[src/rtl/id_ex_stage_if.sv]
// Decode-to-execute bus: controller/regfile fields in (D), pipelined fields out (E),
// plus hazard controls and debug event counters.
interface id_ex_stage_if #(
  parameter int XLEN  = 32,
  parameter int CNT_W = 16
);
  logic            ValidD, RegWriteD, MemWriteD, BranchD, JumpD;
  logic [1:0]      ResultSrcD;
  logic [3:0]      ALUControlD;
  logic            ALUSrcASelD, ALUSrcBSelD;
  logic [XLEN-1:0] RD1D, RD2D, ImmExtD, PCD, PCPlus4D;
  logic [4:0]      Rs1D, Rs2D, RdD;
  logic            PCSrcE;

  logic            ValidE, RegWriteE, MemWriteE, BranchE, JumpE;
  logic [1:0]      ResultSrcE;
  logic [3:0]      ALUControlE;
  logic            ALUSrcASelE, ALUSrcBSelE;
  logic [XLEN-1:0] RD1E, RD2E, ImmExtE, PCE, PCPlus4E;
  logic [4:0]      Rs1E, Rs2E, RdE;

  logic             StallF, StallD, FlushD;
  logic [CNT_W-1:0] StallCount, FlushCount;

  modport master (
    output ValidD, RegWriteD, MemWriteD, BranchD, JumpD, ResultSrcD, ALUControlD,
           ALUSrcASelD, ALUSrcBSelD, RD1D, RD2D, ImmExtD, PCD, PCPlus4D,
           Rs1D, Rs2D, RdD, PCSrcE,
    input  ValidE, RegWriteE, MemWriteE, BranchE, JumpE, ResultSrcE, ALUControlE,
           ALUSrcASelE, ALUSrcBSelE, RD1E, RD2E, ImmExtE, PCE, PCPlus4E,
           Rs1E, Rs2E, RdE, StallF, StallD, FlushD, StallCount, FlushCount
  );

  modport slave (
    input  ValidD, RegWriteD, MemWriteD, BranchD, JumpD, ResultSrcD, ALUControlD,
           ALUSrcASelD, ALUSrcBSelD, RD1D, RD2D, ImmExtD, PCD, PCPlus4D,
           Rs1D, Rs2D, RdD, PCSrcE,
    output ValidE, RegWriteE, MemWriteE, BranchE, JumpE, ResultSrcE, ALUControlE,
           ALUSrcASelE, ALUSrcBSelE, RD1E, RD2E, ImmExtE, PCE, PCPlus4E,
           Rs1E, Rs2E, RdE, StallF, StallD, FlushD, StallCount, FlushCount
  );
endinterface

[src/rtl/id_ex_stage.sv]
// ID/EX pipeline register with load-use interlock, redirect flush and
// saturating stall/flush event counters.
module id_ex_stage #(
  parameter int XLEN  = 32,
  parameter int CNT_W = 16
) (
  input logic          clk,
  input logic          reset,
  id_ex_stage_if.slave bus
);

  typedef struct packed {
    logic            valid;
    logic            regWrite;
    logic            memWrite;
    logic [1:0]      resultSrc;
    logic            branch;
    logic            jump;
    logic [3:0]      aluControl;
    logic            aluSrcASel;
    logic            aluSrcBSel;
    logic [XLEN-1:0] rd1;
    logic [XLEN-1:0] rd2;
    logic [XLEN-1:0] immExt;
    logic [XLEN-1:0] pc;
    logic [XLEN-1:0] pcPlus4;
    logic [4:0]      rs1;
    logic [4:0]      rs2;
    logic [4:0]      rd;
  } stage_t;

  localparam logic [CNT_W-1:0] CNT_MAX = {CNT_W{1'b1}};

  stage_t           stage_q, stage_d, decodeFields;
  logic             loadUse, bubbleE, stallEvent;
  logic [CNT_W-1:0] stallCnt_q, stallCnt_d, flushCnt_q, flushCnt_d;

  // Rs fields are compared even when the format does not read them; a spurious
  // stall costs one cycle, a missed one corrupts data.
  always_comb begin
    loadUse = stage_q.valid & bus.ValidD & (stage_q.resultSrc == 2'b01) &
              (stage_q.rd != 5'd0) &
              ((bus.Rs1D == stage_q.rd) | (bus.Rs2D == stage_q.rd));
    stallEvent = loadUse & ~bus.PCSrcE;
    bubbleE    = loadUse | bus.PCSrcE;
  end

  always_comb begin
    decodeFields.valid      = bus.ValidD;
    decodeFields.regWrite   = bus.RegWriteD;
    decodeFields.memWrite   = bus.MemWriteD;
    decodeFields.resultSrc  = bus.ResultSrcD;
    decodeFields.branch     = bus.BranchD;
    decodeFields.jump       = bus.JumpD;
    decodeFields.aluControl = bus.ALUControlD;
    decodeFields.aluSrcASel = bus.ALUSrcASelD;
    decodeFields.aluSrcBSel = bus.ALUSrcBSelD;
    decodeFields.rd1        = bus.RD1D;
    decodeFields.rd2        = bus.RD2D;
    decodeFields.immExt     = bus.ImmExtD;
    decodeFields.pc         = bus.PCD;
    decodeFields.pcPlus4    = bus.PCPlus4D;
    decodeFields.rs1        = bus.Rs1D;
    decodeFields.rs2        = bus.Rs2D;
    decodeFields.rd         = bus.RdD;
  end

  // An all-zero bubble leaves RdE=0 so the next cycle's hazard compare stays quiet.
  always_comb begin
    stage_d = (bubbleE | ~bus.ValidD) ? '0 : decodeFields;

    stallCnt_d = stallCnt_q;
    if (stallEvent && (stallCnt_q != CNT_MAX)) stallCnt_d = stallCnt_q + CNT_W'(1);

    flushCnt_d = flushCnt_q;
    if (bus.PCSrcE && (flushCnt_q != CNT_MAX)) flushCnt_d = flushCnt_q + CNT_W'(1);
  end

  always_ff @(posedge clk) begin
    if (reset) begin
      stage_q    <= '0;
      stallCnt_q <= '0;
      flushCnt_q <= '0;
    end else begin
      stage_q    <= stage_d;
      stallCnt_q <= stallCnt_d;
      flushCnt_q <= flushCnt_d;
    end
  end

  assign bus.StallF     = stallEvent;
  assign bus.StallD     = stallEvent;
  assign bus.FlushD     = bus.PCSrcE;
  assign bus.StallCount = stallCnt_q;
  assign bus.FlushCount = flushCnt_q;

  assign bus.ValidE      = stage_q.valid;
  assign bus.RegWriteE   = stage_q.regWrite;
  assign bus.MemWriteE   = stage_q.memWrite;
  assign bus.ResultSrcE  = stage_q.resultSrc;
  assign bus.BranchE     = stage_q.branch;
  assign bus.JumpE       = stage_q.jump;
  assign bus.ALUControlE = stage_q.aluControl;
  assign bus.ALUSrcASelE = stage_q.aluSrcASel;
  assign bus.ALUSrcBSelE = stage_q.aluSrcBSel;
  assign bus.RD1E        = stage_q.rd1;
  assign bus.RD2E        = stage_q.rd2;
  assign bus.ImmExtE     = stage_q.immExt;
  assign bus.PCE         = stage_q.pc;
  assign bus.PCPlus4E    = stage_q.pcPlus4;
  assign bus.Rs1E        = stage_q.rs1;
  assign bus.Rs2E        = stage_q.rs2;
  assign bus.RdE         = stage_q.rd;

endmodule

[src/flat_wrapper.sv]
// flat-port wrapper written by rule: the top's interface ports become plain ports
module id_ex_stage_flat 
#(
  parameter int XLEN  = 32,
  parameter int CNT_W = 16
)
  (clk, reset, bus_ValidD, bus_RegWriteD, bus_MemWriteD, bus_BranchD, bus_JumpD, bus_ResultSrcD, bus_ALUControlD, bus_ALUSrcASelD, bus_ALUSrcBSelD, bus_RD1D, bus_RD2D, bus_ImmExtD, bus_PCD, bus_PCPlus4D, bus_Rs1D, bus_Rs2D, bus_RdD, bus_PCSrcE, bus_ValidE, bus_RegWriteE, bus_MemWriteE, bus_BranchE, bus_JumpE, bus_ResultSrcE, bus_ALUControlE, bus_ALUSrcASelE, bus_ALUSrcBSelE, bus_RD1E, bus_RD2E, bus_ImmExtE, bus_PCE, bus_PCPlus4E, bus_Rs1E, bus_Rs2E, bus_RdE, bus_StallF, bus_StallD, bus_FlushD, bus_StallCount, bus_FlushCount);
  id_ex_stage_if #(.XLEN(XLEN), .CNT_W(CNT_W)) bus_i ();
  input logic clk;
  input logic reset;
  input wire logic [$bits(bus_i.ValidD)-1:0] bus_ValidD;
  input wire logic [$bits(bus_i.RegWriteD)-1:0] bus_RegWriteD;
  input wire logic [$bits(bus_i.MemWriteD)-1:0] bus_MemWriteD;
  input wire logic [$bits(bus_i.BranchD)-1:0] bus_BranchD;
  input wire logic [$bits(bus_i.JumpD)-1:0] bus_JumpD;
  input wire logic [$bits(bus_i.ResultSrcD)-1:0] bus_ResultSrcD;
  input wire logic [$bits(bus_i.ALUControlD)-1:0] bus_ALUControlD;
  input wire logic [$bits(bus_i.ALUSrcASelD)-1:0] bus_ALUSrcASelD;
  input wire logic [$bits(bus_i.ALUSrcBSelD)-1:0] bus_ALUSrcBSelD;
  input wire logic [$bits(bus_i.RD1D)-1:0] bus_RD1D;
  input wire logic [$bits(bus_i.RD2D)-1:0] bus_RD2D;
  input wire logic [$bits(bus_i.ImmExtD)-1:0] bus_ImmExtD;
  input wire logic [$bits(bus_i.PCD)-1:0] bus_PCD;
  input wire logic [$bits(bus_i.PCPlus4D)-1:0] bus_PCPlus4D;
  input wire logic [$bits(bus_i.Rs1D)-1:0] bus_Rs1D;
  input wire logic [$bits(bus_i.Rs2D)-1:0] bus_Rs2D;
  input wire logic [$bits(bus_i.RdD)-1:0] bus_RdD;
  input wire logic [$bits(bus_i.PCSrcE)-1:0] bus_PCSrcE;
  output wire logic [$bits(bus_i.ValidE)-1:0] bus_ValidE;
  output wire logic [$bits(bus_i.RegWriteE)-1:0] bus_RegWriteE;
  output wire logic [$bits(bus_i.MemWriteE)-1:0] bus_MemWriteE;
  output wire logic [$bits(bus_i.BranchE)-1:0] bus_BranchE;
  output wire logic [$bits(bus_i.JumpE)-1:0] bus_JumpE;
  output wire logic [$bits(bus_i.ResultSrcE)-1:0] bus_ResultSrcE;
  output wire logic [$bits(bus_i.ALUControlE)-1:0] bus_ALUControlE;
  output wire logic [$bits(bus_i.ALUSrcASelE)-1:0] bus_ALUSrcASelE;
  output wire logic [$bits(bus_i.ALUSrcBSelE)-1:0] bus_ALUSrcBSelE;
  output wire logic [$bits(bus_i.RD1E)-1:0] bus_RD1E;
  output wire logic [$bits(bus_i.RD2E)-1:0] bus_RD2E;
  output wire logic [$bits(bus_i.ImmExtE)-1:0] bus_ImmExtE;
  output wire logic [$bits(bus_i.PCE)-1:0] bus_PCE;
  output wire logic [$bits(bus_i.PCPlus4E)-1:0] bus_PCPlus4E;
  output wire logic [$bits(bus_i.Rs1E)-1:0] bus_Rs1E;
  output wire logic [$bits(bus_i.Rs2E)-1:0] bus_Rs2E;
  output wire logic [$bits(bus_i.RdE)-1:0] bus_RdE;
  output wire logic [$bits(bus_i.StallF)-1:0] bus_StallF;
  output wire logic [$bits(bus_i.StallD)-1:0] bus_StallD;
  output wire logic [$bits(bus_i.FlushD)-1:0] bus_FlushD;
  output wire logic [$bits(bus_i.StallCount)-1:0] bus_StallCount;
  output wire logic [$bits(bus_i.FlushCount)-1:0] bus_FlushCount;
  assign bus_i.ValidD = bus_ValidD;
  assign bus_i.RegWriteD = bus_RegWriteD;
  assign bus_i.MemWriteD = bus_MemWriteD;
  assign bus_i.BranchD = bus_BranchD;
  assign bus_i.JumpD = bus_JumpD;
  assign bus_i.ResultSrcD = bus_ResultSrcD;
  assign bus_i.ALUControlD = bus_ALUControlD;
  assign bus_i.ALUSrcASelD = bus_ALUSrcASelD;
  assign bus_i.ALUSrcBSelD = bus_ALUSrcBSelD;
  assign bus_i.RD1D = bus_RD1D;
  assign bus_i.RD2D = bus_RD2D;
  assign bus_i.ImmExtD = bus_ImmExtD;
  assign bus_i.PCD = bus_PCD;
  assign bus_i.PCPlus4D = bus_PCPlus4D;
  assign bus_i.Rs1D = bus_Rs1D;
  assign bus_i.Rs2D = bus_Rs2D;
  assign bus_i.RdD = bus_RdD;
  assign bus_i.PCSrcE = bus_PCSrcE;
  assign bus_ValidE = bus_i.ValidE;
  assign bus_RegWriteE = bus_i.RegWriteE;
  assign bus_MemWriteE = bus_i.MemWriteE;
  assign bus_BranchE = bus_i.BranchE;
  assign bus_JumpE = bus_i.JumpE;
  assign bus_ResultSrcE = bus_i.ResultSrcE;
  assign bus_ALUControlE = bus_i.ALUControlE;
  assign bus_ALUSrcASelE = bus_i.ALUSrcASelE;
  assign bus_ALUSrcBSelE = bus_i.ALUSrcBSelE;
  assign bus_RD1E = bus_i.RD1E;
  assign bus_RD2E = bus_i.RD2E;
  assign bus_ImmExtE = bus_i.ImmExtE;
  assign bus_PCE = bus_i.PCE;
  assign bus_PCPlus4E = bus_i.PCPlus4E;
  assign bus_Rs1E = bus_i.Rs1E;
  assign bus_Rs2E = bus_i.Rs2E;
  assign bus_RdE = bus_i.RdE;
  assign bus_StallF = bus_i.StallF;
  assign bus_StallD = bus_i.StallD;
  assign bus_FlushD = bus_i.FlushD;
  assign bus_StallCount = bus_i.StallCount;
  assign bus_FlushCount = bus_i.FlushCount;
  id_ex_stage #(.XLEN(XLEN), .CNT_W(CNT_W)) u_core (.clk(clk), .reset(reset), .bus(bus_i));
endmodule
[config.mk]
export PLATFORM = asap7
export DESIGN_NAME = id_ex_stage_flat
export DESIGN_NICKNAME = d
export VERILOG_FILES = /design/src/rtl/id_ex_stage_if.sv /design/src/rtl/id_ex_stage.sv /design/src/flat_wrapper.sv
export SDC_FILE = /design/constraint.sdc
export NUM_CORES = 1
export LEC_CHECK = 0
export ABC_AREA = 1
export BUFFER_PORTS_ARGS = -buffer_cell BUFx2_ASAP7_75t_R
export CORE_ASPECT_RATIO = 1.75
export CORE_UTILIZATION = 44
export CORNER = TC
export DETAILED_ROUTE_END_ITERATION = 8
export PLACE_DENSITY = 0.75
export SYNTH_ARGS = -nofsm -noshare
export SYNTH_HDL_FRONTEND = slang
export SYNTH_SLANG_ARGS = --single-unit
[constraint.sdc]
# times in ps, capacitances in fF
create_clock -name clk -period 300 [get_ports clk]
set_input_delay 30 -clock clk [delete_from_list [all_inputs] [get_ports clk]]
set_output_delay 30 -clock clk [all_outputs]
set_load 2 [all_outputs]
Yosys cells after proc, flatten, opt, wreduce, memory -nomap -nowiden
Index checks and enable logic that the tools add are counted.
- bits in registers: 220
- input port bits: 191
- output and inout bits: 223
- word-level logic and storage cells: 40
- add/sub/neg operators: 2
- eq/ne operators: 5
- bitwise gates (word level): 10
- reductions and logical operators: 4
- operators with widths (operator ; count):
    adder 16 x 1 -> 16 bit, second input constant ; 2
    inequality test 16 bit, second input constant ; 2
    == test 5 bit ; 2
    AND 1 bit ; 5
    nonzero test 5 bit ; 1
    OR 1 bit ; 3
    == test 2 x 1 -> 1 bit, second input constant ; 1
    logical AND 1 bit ; 2
    inverter 1 bit ; 2
    OR reduction 2 bit ; 1

Depth between registers and ports, before layout
Gate-level depths: netlist of the first run.
- word-level depth: 7
- mapped depth: 10
- gate-level depth less buffers: 10

Least setup slack after synthesis of the first run
No wires, ideal clock.
- path type: register -> register
- start: reg u_core.flushCnt_q[0] (netlist: u_core.bus.FlushCount[0])
- end: reg u_core.flushCnt_q[0] (netlist: u_core.bus.FlushCount[0])
- library setup time: 21.4 ps
- arrival time: 277.1 ps
- required time: 278.6 ps
- setup slack: 1.5 ps
- stages on the path, launching flop included: 10
- path buffers: 1
- clock period less this slack: 298.5 ps
- path through: DFFHQNx1 -> NOR2x2 -> NAND2x2 -> NOR2x2 -> AND3x2 -> NAND2x2 -> OAI21x1 -> BUFx3 -> OAI21x1 -> AOI21x1
- longest elaborated chain between the ends: 2
- elaborated cells on any way between the ends: 3
- those cells by class: 1 x add/sub; 1 x eq/ne; 1 x reduce/logical
- ends and longest elaborated chain (element ; line ; RTL):
    start: declaration ; id_ex_stage.sv:36 ; logic [CNT_W-1:0] stallCnt_q, stallCnt_d, flushCnt_q, flushCnt_d;
    start signal: assignment ; id_ex_stage.sv:87 ; flushCnt_q <= flushCnt_d;
    branches (longest 2 deep; another with adder 16 x 1 -> 16 bit) ; -- ;
Several ways; the timed one is not identified.
A chain may end at the register's enable or synchronous reset.

Worst setup path after layout of the first run
- start: reg u_core.stage_q, in the netlist u_core.bus.RdE[4]
- end: out bus_StallD
- longest elaborated chain between the ends: 4
- elaborated cells on any way between the ends: 7
- those cells by class: 2 x eq/ne; 4 x bitwise; 1 x reduce/logical
- ends and longest elaborated chain (element ; line ; RTL):
    start: declaration ; id_ex_stage.sv:34 ; stage_t stage_q, stage_d, decodeFields;
    start signal: assignment ; id_ex_stage.sv:85 ; stage_q <= stage_d;
    == test 5 bit or nonzero test 5 bit (tied branches) ; id_ex_stage.sv:43, id_ex_stage.sv:42 ;
    OR 1 bit or AND 1 bit (tied branches) ; id_ex_stage.sv:43, id_ex_stage.sv:41 ;
    AND 1 bit * ; id_ex_stage.sv:42 ; (stage_q.rd != 5'd0) &
    AND 1 bit * ; id_ex_stage.sv:44 ; stallEvent = loadUse & ~bus.PCSrcE;
    end: declaration ; flat_wrapper.sv:47 ; output wire logic [$bits(bus_i.StallD)-1:0] bus_StallD;
Every way passes the cells marked *; elsewhere a longest branch is shown, timed or not.

==> metrics, run 1 <==
Placed Instance Area 157 um^2; CTS tree done; Starting Density 0.446; max-slew violations 0; Antenna diodes 0; Post-Route Skew 6.67 ps; fmax 2960 MHz; share of layout cells above drive strength 1 0.667; Setup-failing EPs final 8; crit path max fanout 3; Syn Area/Cell 0.142 um^2; M4 wire len 463 um; iteration-0 DRC count of the detailed router 138; Net Sw Power 408 uW; Hold WS 1.12 ps; Max rail drop VDD 4.45 mV; Yosys reg bits 220; Max stage delay on crit path 67 ps; vias in the first global route 10100; CP max-delay cell DFFHQNx1; clock latency on the worst-skew pair 80 ps; global-route wire length before repair 5110 um; fin area 195 um^2; total power 1.79 mW; commonest non-fill, non-tap cell in the layout BUFx2; total grt overflow 0; via total after detailed routing 10400; Mapped Cells 861; Slew headroom 0.730; crit path DAT 308 ps; Leakage 202 nW; run status finished with violations; most frequent cells in the layout BUFx2, INVx1, DFFHQNx1, AND2x4, AND2x2; register area share after synthesis 0.523; Num CTS Buffers 12; WL final 3890 um; gpl congestion 0.576; Vias per Instance 5.45; Synth Cell Area 123 um^2; Fin. Hold Viols 0; failing checks negative setup slack; CP endpoint kind output pin; die height 24.1 um; most used cell, CP INVx2; post-detail-place hpwl 2370 um; Port Buffers 413; cell internal pwr 1.39 mW; min Tclk post-route 338 ps; Clock Root Buffer BUFx8; post-route ant nets 0; WL M2 1070 um; CP Launch Type flop; Final TNS setup -80.6 ps; non-filler instance count after layout 1909; routed wl M3 2000 um; Area Growth Syn to Fin 59.1%; Yosys cell types 29; power per cell area 9200 nW/um^2; ratio of final minimum period to clock period 1.13; critical path class flop to output pin; Flop pwr share 0.500; syn nets 1052; die footprint 352 um^2; Logic pwr share 0.151; switch share 0.228; Tightest Pin Transition 86.5 ps; TritonCTS Sinks 220; # H-tree levels 1; critical path data required time 270 ps; HP Class input pin to flop; Clock transition at path regs 23 ps; largest net degree at the start of global routing 32; # Max-Cap Violations 0; residual DRC count 0; Total Routing Usage GR 0.115; worst path cell trace INVx2 > OR3x1 > NOR2x1 > NOR2x1 > OAI21x1 > BUFx3 > INVx2 > NAND2x2 > INVx2 > BUFx2; chip width 14.6 um; drt wl/cell 2.04 um; CTS max path bufs 3; Placed Cells 1437; Synth warnings 1; clock share of power 0.349; Core Region 275 um^2; Final nets 1932; number of placed I/O pins 414; RSZ-0062 raised after global routing true; DRT Pass-1 Iters 4; Rows 81; Setup WS post-layout -37.7 ps
## worst max-delay path, delay by kind of cell (launching register included)
kind                   cells  cell delay [ps]
buffers and inverters      5               80
DFF                        1               67
AOI/OAI and AO/OA          1               11
and+or+nand+nor            4               68
## stage by stage
stage               setup slack [ps]  utilization
floorplan                       1.54            -
global placement                2.30        0.569
detailed placement             0.820        0.569
CTS                            -39.6        0.666
global route                   -52.8        0.709
finish                         -37.7        0.709
## cells by family after synthesis
logic type | Yosys count | share of synthesized area
AOI/OAI and AO/OA | 66 | 0.0610
xor gates and xnor gates | 23 | 0.0301
buffers and inverters | 265 | 0.123
DFF | 220 | 0.523
and+or+nand+nor | 287 | 0.263
## state kept, by name, summed over array words and instances, names as in the netlist
signal,count
u_core.bus.ALUControlE,4
u_core.bus.ALUSrcASelE,1
u_core.bus.ALUSrcBSelE,1
u_core.bus.BranchE,1
u_core.bus.FlushCount,16
u_core.bus.ImmExtE,32
u_core.bus.JumpE,1
u_core.bus.MemWriteE,1
u_core.bus.PCE,32
u_core.bus.PCPlus4E,32
u_core.bus.RD1E,32
u_core.bus.RD2E,32
u_core.bus.RdE,5
u_core.bus.RegWriteE,1
u_core.bus.ResultSrcE,2
u_core.bus.Rs1E,5
u_core.bus.Rs2E,5
u_core.bus.StallCount,16
u_core.bus.ValidE,1
## what timing repair did
action                                  in CTS  in global routing
hold endpoints to repair                   187                101
endpoints found under the setup margin      22                 85
hold buffers                               294                149
pin swaps                                    5                  2
setup buffers                                4                  5
resized for setup                            3                  6
## final timing paths
| kind | cells after the start | from | slack, ps | endpoint |
|---|---|---|---|---|
| worst min register to register | 1 | u_core.bus.FlushCount[9] | 53 | u_core.bus.FlushCount[9] |
| worst min-delay path | 4 | bus_PCD[10] | 1 | u_core.bus.PCE[10] |
| worst max register to register | 9 | u_core.bus.RdE[4] | -1 | u_core.bus.ImmExtE[16] |
| worst max-delay path | 10 | u_core.bus.RdE[4] | -38 | bus_StallD |
## routing by layer
metal,global-route usage,share of wire,up-vias
M3,0.245,0.51,742
M7,0.000950,0,-
M5,0.0663,0.089,0
M4,0.0693,0.12,280
M1,-,-,4163
M2,0.183,0.28,5219
M6,0.000359,0,0
## synthesized netlist by cell type
cell type	number	area (um^2)
NAND3x1	2	0.321
AO21x1	5	0.437
NAND2x2	4	0.583
AND3x1	5	0.437
OA21x2	5	0.510
NOR2x2	5	0.729
XOR2x2	21	3.37
AND2x2	96	8.40
BUFx6f	4	0.583
OR3x1	2	0.175
NOR3x2	1	0.292
OR2x2	2	0.175
NOR3x1	2	0.321
BUFx2	11	0.802
AND4x1	2	0.204
AND2x4	100	14.6
AND3x2	1	0.102
BUFx12f	11	2.89
NAND2x1	34	2.97
BUFx3	4	0.350
NOR2x1	30	2.62
DFFHQNx1	220	64.2
NAND3x2	1	0.292
INVx2	7	0.408
AOI21x1	28	3.27
BUFx4f	1	0.117
OAI21x1	28	3.27
XNOR2x2	2	0.321
INVx1	227	9.93
## power by group through the flow
stage	sequential, mW	combinational, mW	clock, mW
5_1_grt	0.897	0.280	0.649
3_3_place_gp	0.929	0.162	0
2_1_floorplan	0.929	0.0873	0
6_report	0.898	0.271	0.626
3_5_place_dp	0.929	0.163	0
4_1_cts	0.900	0.229	0.628
## cell type report
type / count / area, um^2
fill: 1102 / 80.1
clock buffer: 19 / 4.75
clock inverter: 1 / 0.0729
tap: 162 / 4.72
multi-input combinational: 376 / 43.5
timing repair buffer: 897 / 67.5
sequential: 220 / 64.2
inverter: 234 / 10.4
No activity file was read; power rests on OpenSTA's default activity.
==> run 2: changes to the inputs <==
CORE_UTILIZATION = 40   (was 44)
PLACE_DENSITY = 0.7   (was 0.75)
==> run 2 against run 1 <==
Against the previous run:
- the run still ends with negative setup slack unresolved
- critical path depth is the same
- clock skew shrank 0.18 ps
- setup slack gained 2.4 ps
- global-route usage shrank 1.7 points
- sequential share of layout area shrank 2.3 points
- critical endpoint unchanged
- final area grew 7.5%
- first-iteration DRC count shrank 12%
- total power grew 0.44%
- flip-flop and latch count is the same
- worst hold slack gained 1.0 ps
- via count grew 1.6%
- largest power group unchanged
- combinational power grew 16%
==> metrics, run 2 (synthesis gave the netlist of run 1 again) <==
run status finished with violations; failing checks negative setup slack; largest net degree at the start of global routing 35 (+9.4%); CP endpoint kind output pin; critical path data required time 270 ps (about the same); commonest non-fill, non-tap cell in the layout BUFx2; Tightest Pin Transition 81.2 ps (-5.36 ps); Clock transition at path regs 21 ps (-3 ps); min Tclk post-route 335 ps (-2.40 ps); die footprint 383 um^2 (+8.9%); Clock Root Buffer BUFx8; HP Class input pin to flop; share of layout cells above drive strength 1 0.679 (+0.0120); gpl congestion 0.582 (+1.1%); crit path max fanout 3 (unchanged); WL final 3930 um (+1.0%); Fin. Hold Viols 0 (unchanged); post-route ant nets 0 (unchanged); chip width 15.2 um (+4.2%); ratio of final minimum period to clock period 1.12 (-0.00799); global-route wire length before repair 4770 um (-6.7%); Core Region 302 um^2 (+9.9%); drt wl/cell 1.98 um (-2.7%); power per cell area 8590 nW/um^2 (-6.6%); Setup-failing EPs final 163 (+155); Slew headroom 0.746 (+0.0167); Leakage 233 nW (+16%); Final nets 1998 (+3.4%); clock latency on the worst-skew pair 79 ps (about the same); DRT Pass-1 Iters 4 (unchanged); vias in the first global route 9671 (-3.9%); Hold WS 2.16 ps (+1.03 ps); Vias per Instance 5.33 (-2.1%); total grt overflow 0 (unchanged); # Max-Cap Violations 0 (unchanged); crit path from u_core.bus.RdE[3]; min-delay src bus_RD2D[31]; Setup WS post-layout -35.3 ps (+2.40 ps); iteration-0 DRC count of the detailed router 121 (-12%); TritonCTS Sinks 220 (unchanged); die height 25.2 um (+4.5%); Antenna diodes 0 (unchanged); Total Routing Usage GR 0.0982 (-0.0167); CTS max path bufs 3 (unchanged); critical path class flop to output pin; final core occ 0.694 (-0.0152); CP Launch Type flop; post-detail-place hpwl 2290 um (-3.3%); Post-Route Skew 6.49 ps (-0.182 ps); Num CTS Buffers 12 (unchanged); RSZ-0062 raised after global routing true; max-slew violations 0 (unchanged); number of placed I/O pins 414 (unchanged); Rows 85 (+4.9%); Port Buffers 413 (unchanged); CTS tree done; # H-tree levels 1 (unchanged); crit path DAT 305 ps (-2 ps); fmax 2980 MHz (+0.71%); via total after detailed routing 10600 (+1.6%); most frequent cells in the layout BUFx2, INVx1, DFFHQNx1, AND2x4; residual DRC count 0 (unchanged); Max rail drop VDD 4.63 mV (+3.9%); reg2reg start u_core.bus.RdE[0]; Starting Density 0.405 (-0.0401); Area Growth Syn to Fin 71.1%
[run 2: cell types whose count changed in the layout (fill, tap and decap cells not counted), moves of 2 or more]
cell | previous run | this run
AND2x4 | 100 | 154
BUFx24 | 2 | 0
BUFx2 | 858 | 879
BUFx12f | 3 | 42
BUFx4f | 2 | 5
AND2x2 | 96 | 42
BUFx3 | 26 | 31
[run 2: power by group]
group / switching, mW / leakage, nW / total (mW) / internal [mW]
combinational: 0.116 / 178 / 0.315 / 0.199
clock: 0.297 / 6.58 / 0.589 / 0.292
sequential: 0.00803 / 48.7 / 0.898 / 0.890
total: 0.421 / 233 / 1.80 / 1.38
[run 2: path summary, 6_finish.rpt]
path / to / slack [ps] / cells after the start
max: bus_StallD / -35 / 10
min: u_core.bus.RD2E[31] / 2 / 4
max reg2reg: u_core.bus.RD1E[13] / -18 / 10
min reg2reg: u_core.bus.FlushCount[9] / 53 / 1
[run 2: routing by layer]
metal | vias up | GRT usage | wire length [um]
M1 | 4295 | - | -
M2 | 5328 | 0.157 | 1130
M3 | 705 | 0.212 | 2100
M4 | 245 | 0.0655 | 441
M5 | 0 | 0.0452 | 265
M6 | 0 | 0 | 0
M7 | - | 0 | 0
[run 2: cell type report]
type                            count  area, um^2
Clock inverter                      2       0.175
Clock buffer                       17        4.20
Tap cell                          170        4.96
Fill cell                        1186        92.6
Multi-Input combinational cell    376        46.5
Timing Repair Buffer              963        79.4
Sequential cell                   220        64.2
Inverter                          234        10.4
[run 2: critical path, cell delays in order (launching register included)]
cell      delay (ps)
DFFHQNx1          66
XNOR2x2           37
NOR2x1            10
INVx1             11
NOR2x1            13
OAI21x1           16
BUFx3             23
INVx3              8
NAND2x2           11
INVx2             13
BUFx3             21
[run 2: repair_timing]
action                     CTS  global route
cloned                       0            24
hold endpoints to repair   187           121
resized for setup            5           174
setup buffers                3            30
pin swaps                    5            52
hold buffers               294           174
setup endpoints to repair   26           184
[run 2: metrics by stage]
stage	setup TNS, ps	setup slack (ps)	power [mW]	cells	instance area [um^2]
finish	-1376	-35.3	1.80	1982	210
global route	-3189	-49.8	1.84	1982	210
CTS	-80.0	-40.0	1.71	1755	182
detailed placement	-1.97	-0.969	1.09	1439	156
global placement	0	1.23	1.09	1439	156
floorplan	0	1.54	1.02	861	123
==> run 3: changes to the inputs <==
SKIP_LAST_GASP = 1   (was default)
==> run 3 against run 2 <==
Against the previous run:
- the flow still finishes with violations (negative setup slack)
- register-to-register slack better by 2 ps
- sequential power hardly changed
- sequential share of layout area is 0.19 points higher
- final area is 0.63% lower
- count of clock-buffer cells in the layout stayed put
- critical path depth stayed put
- utilization is 0.44 points lower
- total power is 0.35% lower
- combinational power is 1% lower
- clock skew is 0.12 ps lower
==> metrics, run 3 (synthesis gave the netlist of run 1 again) <==
run status finished with violations; failing checks negative setup slack; Total Routing Usage GR 0.0982 (unchanged); CP endpoint kind output pin; residual DRC count 0 (unchanged); Setup WS post-layout -34.8 ps (+0.502 ps); iteration-0 DRC count of the detailed router 134 (+11%); min-delay src bus_PCPlus4D[14]; Hold WS 3.09 ps (+0.927 ps); total power 1.80 mW (-0.35%); HP Class input pin to flop; Starting Density 0.405 (unchanged); Max rail drop VDD 4.18 mV (-9.8%); non-filler instance count after layout 1978 (-0.20%); vias in the first global route 9671 (unchanged); min Tclk post-route 335 ps (-0.502 ps); Clock transition at path regs 18 ps (-2 ps); Multi-input gate area 45.7 um^2 (-1.9%); max-slew violations 0 (unchanged); largest net degree at the start of global routing 35 (unchanged); CTS max path bufs 3 (unchanged); critical path class flop to output pin; Vias per Instance 5.32 (-0.28%); Tightest Pin Transition 81.1 ps (-0.0551 ps); TritonCTS Sinks 220 (unchanged); Placed Instance Area 156 um^2 (unchanged); number of placed I/O pins 414 (unchanged); Port Buffers 413 (unchanged); CTS tree done; crit path max fanout 3 (unchanged); ratio of final minimum period to clock period 1.12 (-0.00167); RSZ-0062 raised after global routing true; # Max-Cap Violations 0 (unchanged); Post-Route Skew 6.37 ps (-0.118 ps); total grt overflow 0 (unchanged); reg2reg start u_core.bus.RdE[3]; Antenna diodes 0 (unchanged); die height 25.2 um (unchanged); global-route wire length before repair 4770 um (unchanged); fin area 208 um^2 (-0.63%); # H-tree levels 1 (unchanged); die footprint 383 um^2 (unchanged); commonest non-fill, non-tap cell in the layout BUFx2; gpl congestion 0.582 (unchanged); post-route ant nets 0 (unchanged); Num CTS Buffers 12 (unchanged); most frequent cells in the layout BUFx2, INVx1, DFFHQNx1, AND2x4, AND2x2; fmax 2990 MHz (+0.15%); Worst Hold Path Cells 4 (unchanged); chip width 15.2 um (unchanged); drt wl/cell 1.94 um (-2.2%); critical path data required time 270 ps (about the same); share of layout cells above drive strength 1 0.678 (-0.000711); Core Region 302 um^2 (unchanged); via total after detailed routing 10500 (-0.48%); Hold EP u_core.bus.PCPlus4E[14]; R2R Path End u_core.bus.RD2E[3]; CP Launch Type flop; Area Growth Syn to Fin 70.0%; R2R setup slack -16 ps (+2 ps); Setup WS pre-CTS -0.969 ps (unchanged); clock latency on the worst-skew pair 79 ps (about the same); Rows 85 (unchanged); Register Area 64.2 um^2 (unchanged); Slew headroom 0.747 (about the same); Placed Cells 1439 (unchanged); filler cell count in the final layout 1198 (+1.0%); DRT Pass-1 Iters 4 (unchanged); Leakage 231 nW (-1.1%); Fin. Hold Viols 0 (unchanged); Setup-failing EPs final 169 (+3.7%); Final nets 1994 (-0.20%); crit path DAT 305 ps (about the same); WL final 3830 um (-2.4%); power per cell area 8620 nW/um^2 (+0.28%); post-detail-place hpwl 2290 um (unchanged); reg2reg path depth 11 (+1); Clock Root Buffer BUFx8
[run 3: metrics by stage]
| stage | setup TNS, ps | utilization |
|---|---|---|
| 3_3_place_gp | 0 | 0.515 |
| 3_5_place_dp | -1.97 | 0.515 |
| 4_1_cts | -80.0 | 0.602 |
| 5_1_grt | -3314 | 0.689 |
| 2_1_floorplan | 0 | - |
| 6_report | -1277 | 0.689 |
[run 3: per-layer routing]
layer  wire length, um  up-vias  GRT usage
M7                   0        -          0
M6                   0        0          0
M5                 263        2     0.0452
M4                 443      261     0.0655
M3                2000      695      0.212
M2                1120     5277      0.157
M1                   -     4287          -
[run 3: critical path, stage by stage, from the launching register on]
cell,delay [ps]
DFFHQNx1,65
XNOR2x2,37
NOR2x1,10
INVx1,11
NOR2x1,13
OAI21x1,16
BUFx3,23
INVx3,8
NAND2x2,11
INVx2,13
BUFx3,21
[run 3: final cells by class]
type / count / share of cell area
Timing Repair Buffer: 959 / 0.379
Multi-Input combinational cell: 376 / 0.219
Sequential cell: 220 / 0.308
Inverter: 234 / 0.0498
Clock inverter: 2 / 0.000839
Tap cell: 170 / 0.0238
Clock buffer: 17 / 0.0201
[run 3: power breakdown]
| group | switching (mW) | leakage, nW | internal [mW] | total, mW |
|---|---|---|---|---|
| Clock | 0.295 | 6.58 | 0.292 | 0.587 |
| Sequential | 0.00781 | 48.7 | 0.891 | 0.898 |
| Combinational | 0.114 | 176 | 0.197 | 0.311 |
| Total | 0.417 | 231 | 1.38 | 1.80 |
[run 3: how the worst max path moves through the flow]
stage | from | endpoint | slack [ps] | cells after the start
after global placement | u_core.bus.RdE[3] | u_core.bus.ALUSrcASelE | 1 | 9
after floorplan | u_core.bus.FlushCount[0] | u_core.bus.FlushCount[0] | 2 | 9
after detailed placement | u_core.bus.RdE[3] | u_core.bus.RD1E[31] | -1 | 9
after CTS | u_core.bus.RdE[3] | bus_StallD | -40 | 10
final | u_core.bus.RdE[3] | bus_StallD | -35 | 10
after global routing | u_core.bus.RdE[2] | bus_StallD | -50 | 10
[run 3: timing repair]
action,4_1_cts,5_1_grt
setup buffers,3,30
gates cloned,0,24
endpoints found under the hold margin,187,118
hold buffers,294,170
endpoints found under the setup margin,26,184
gates resized for setup,5,153
pin swaps,5,46
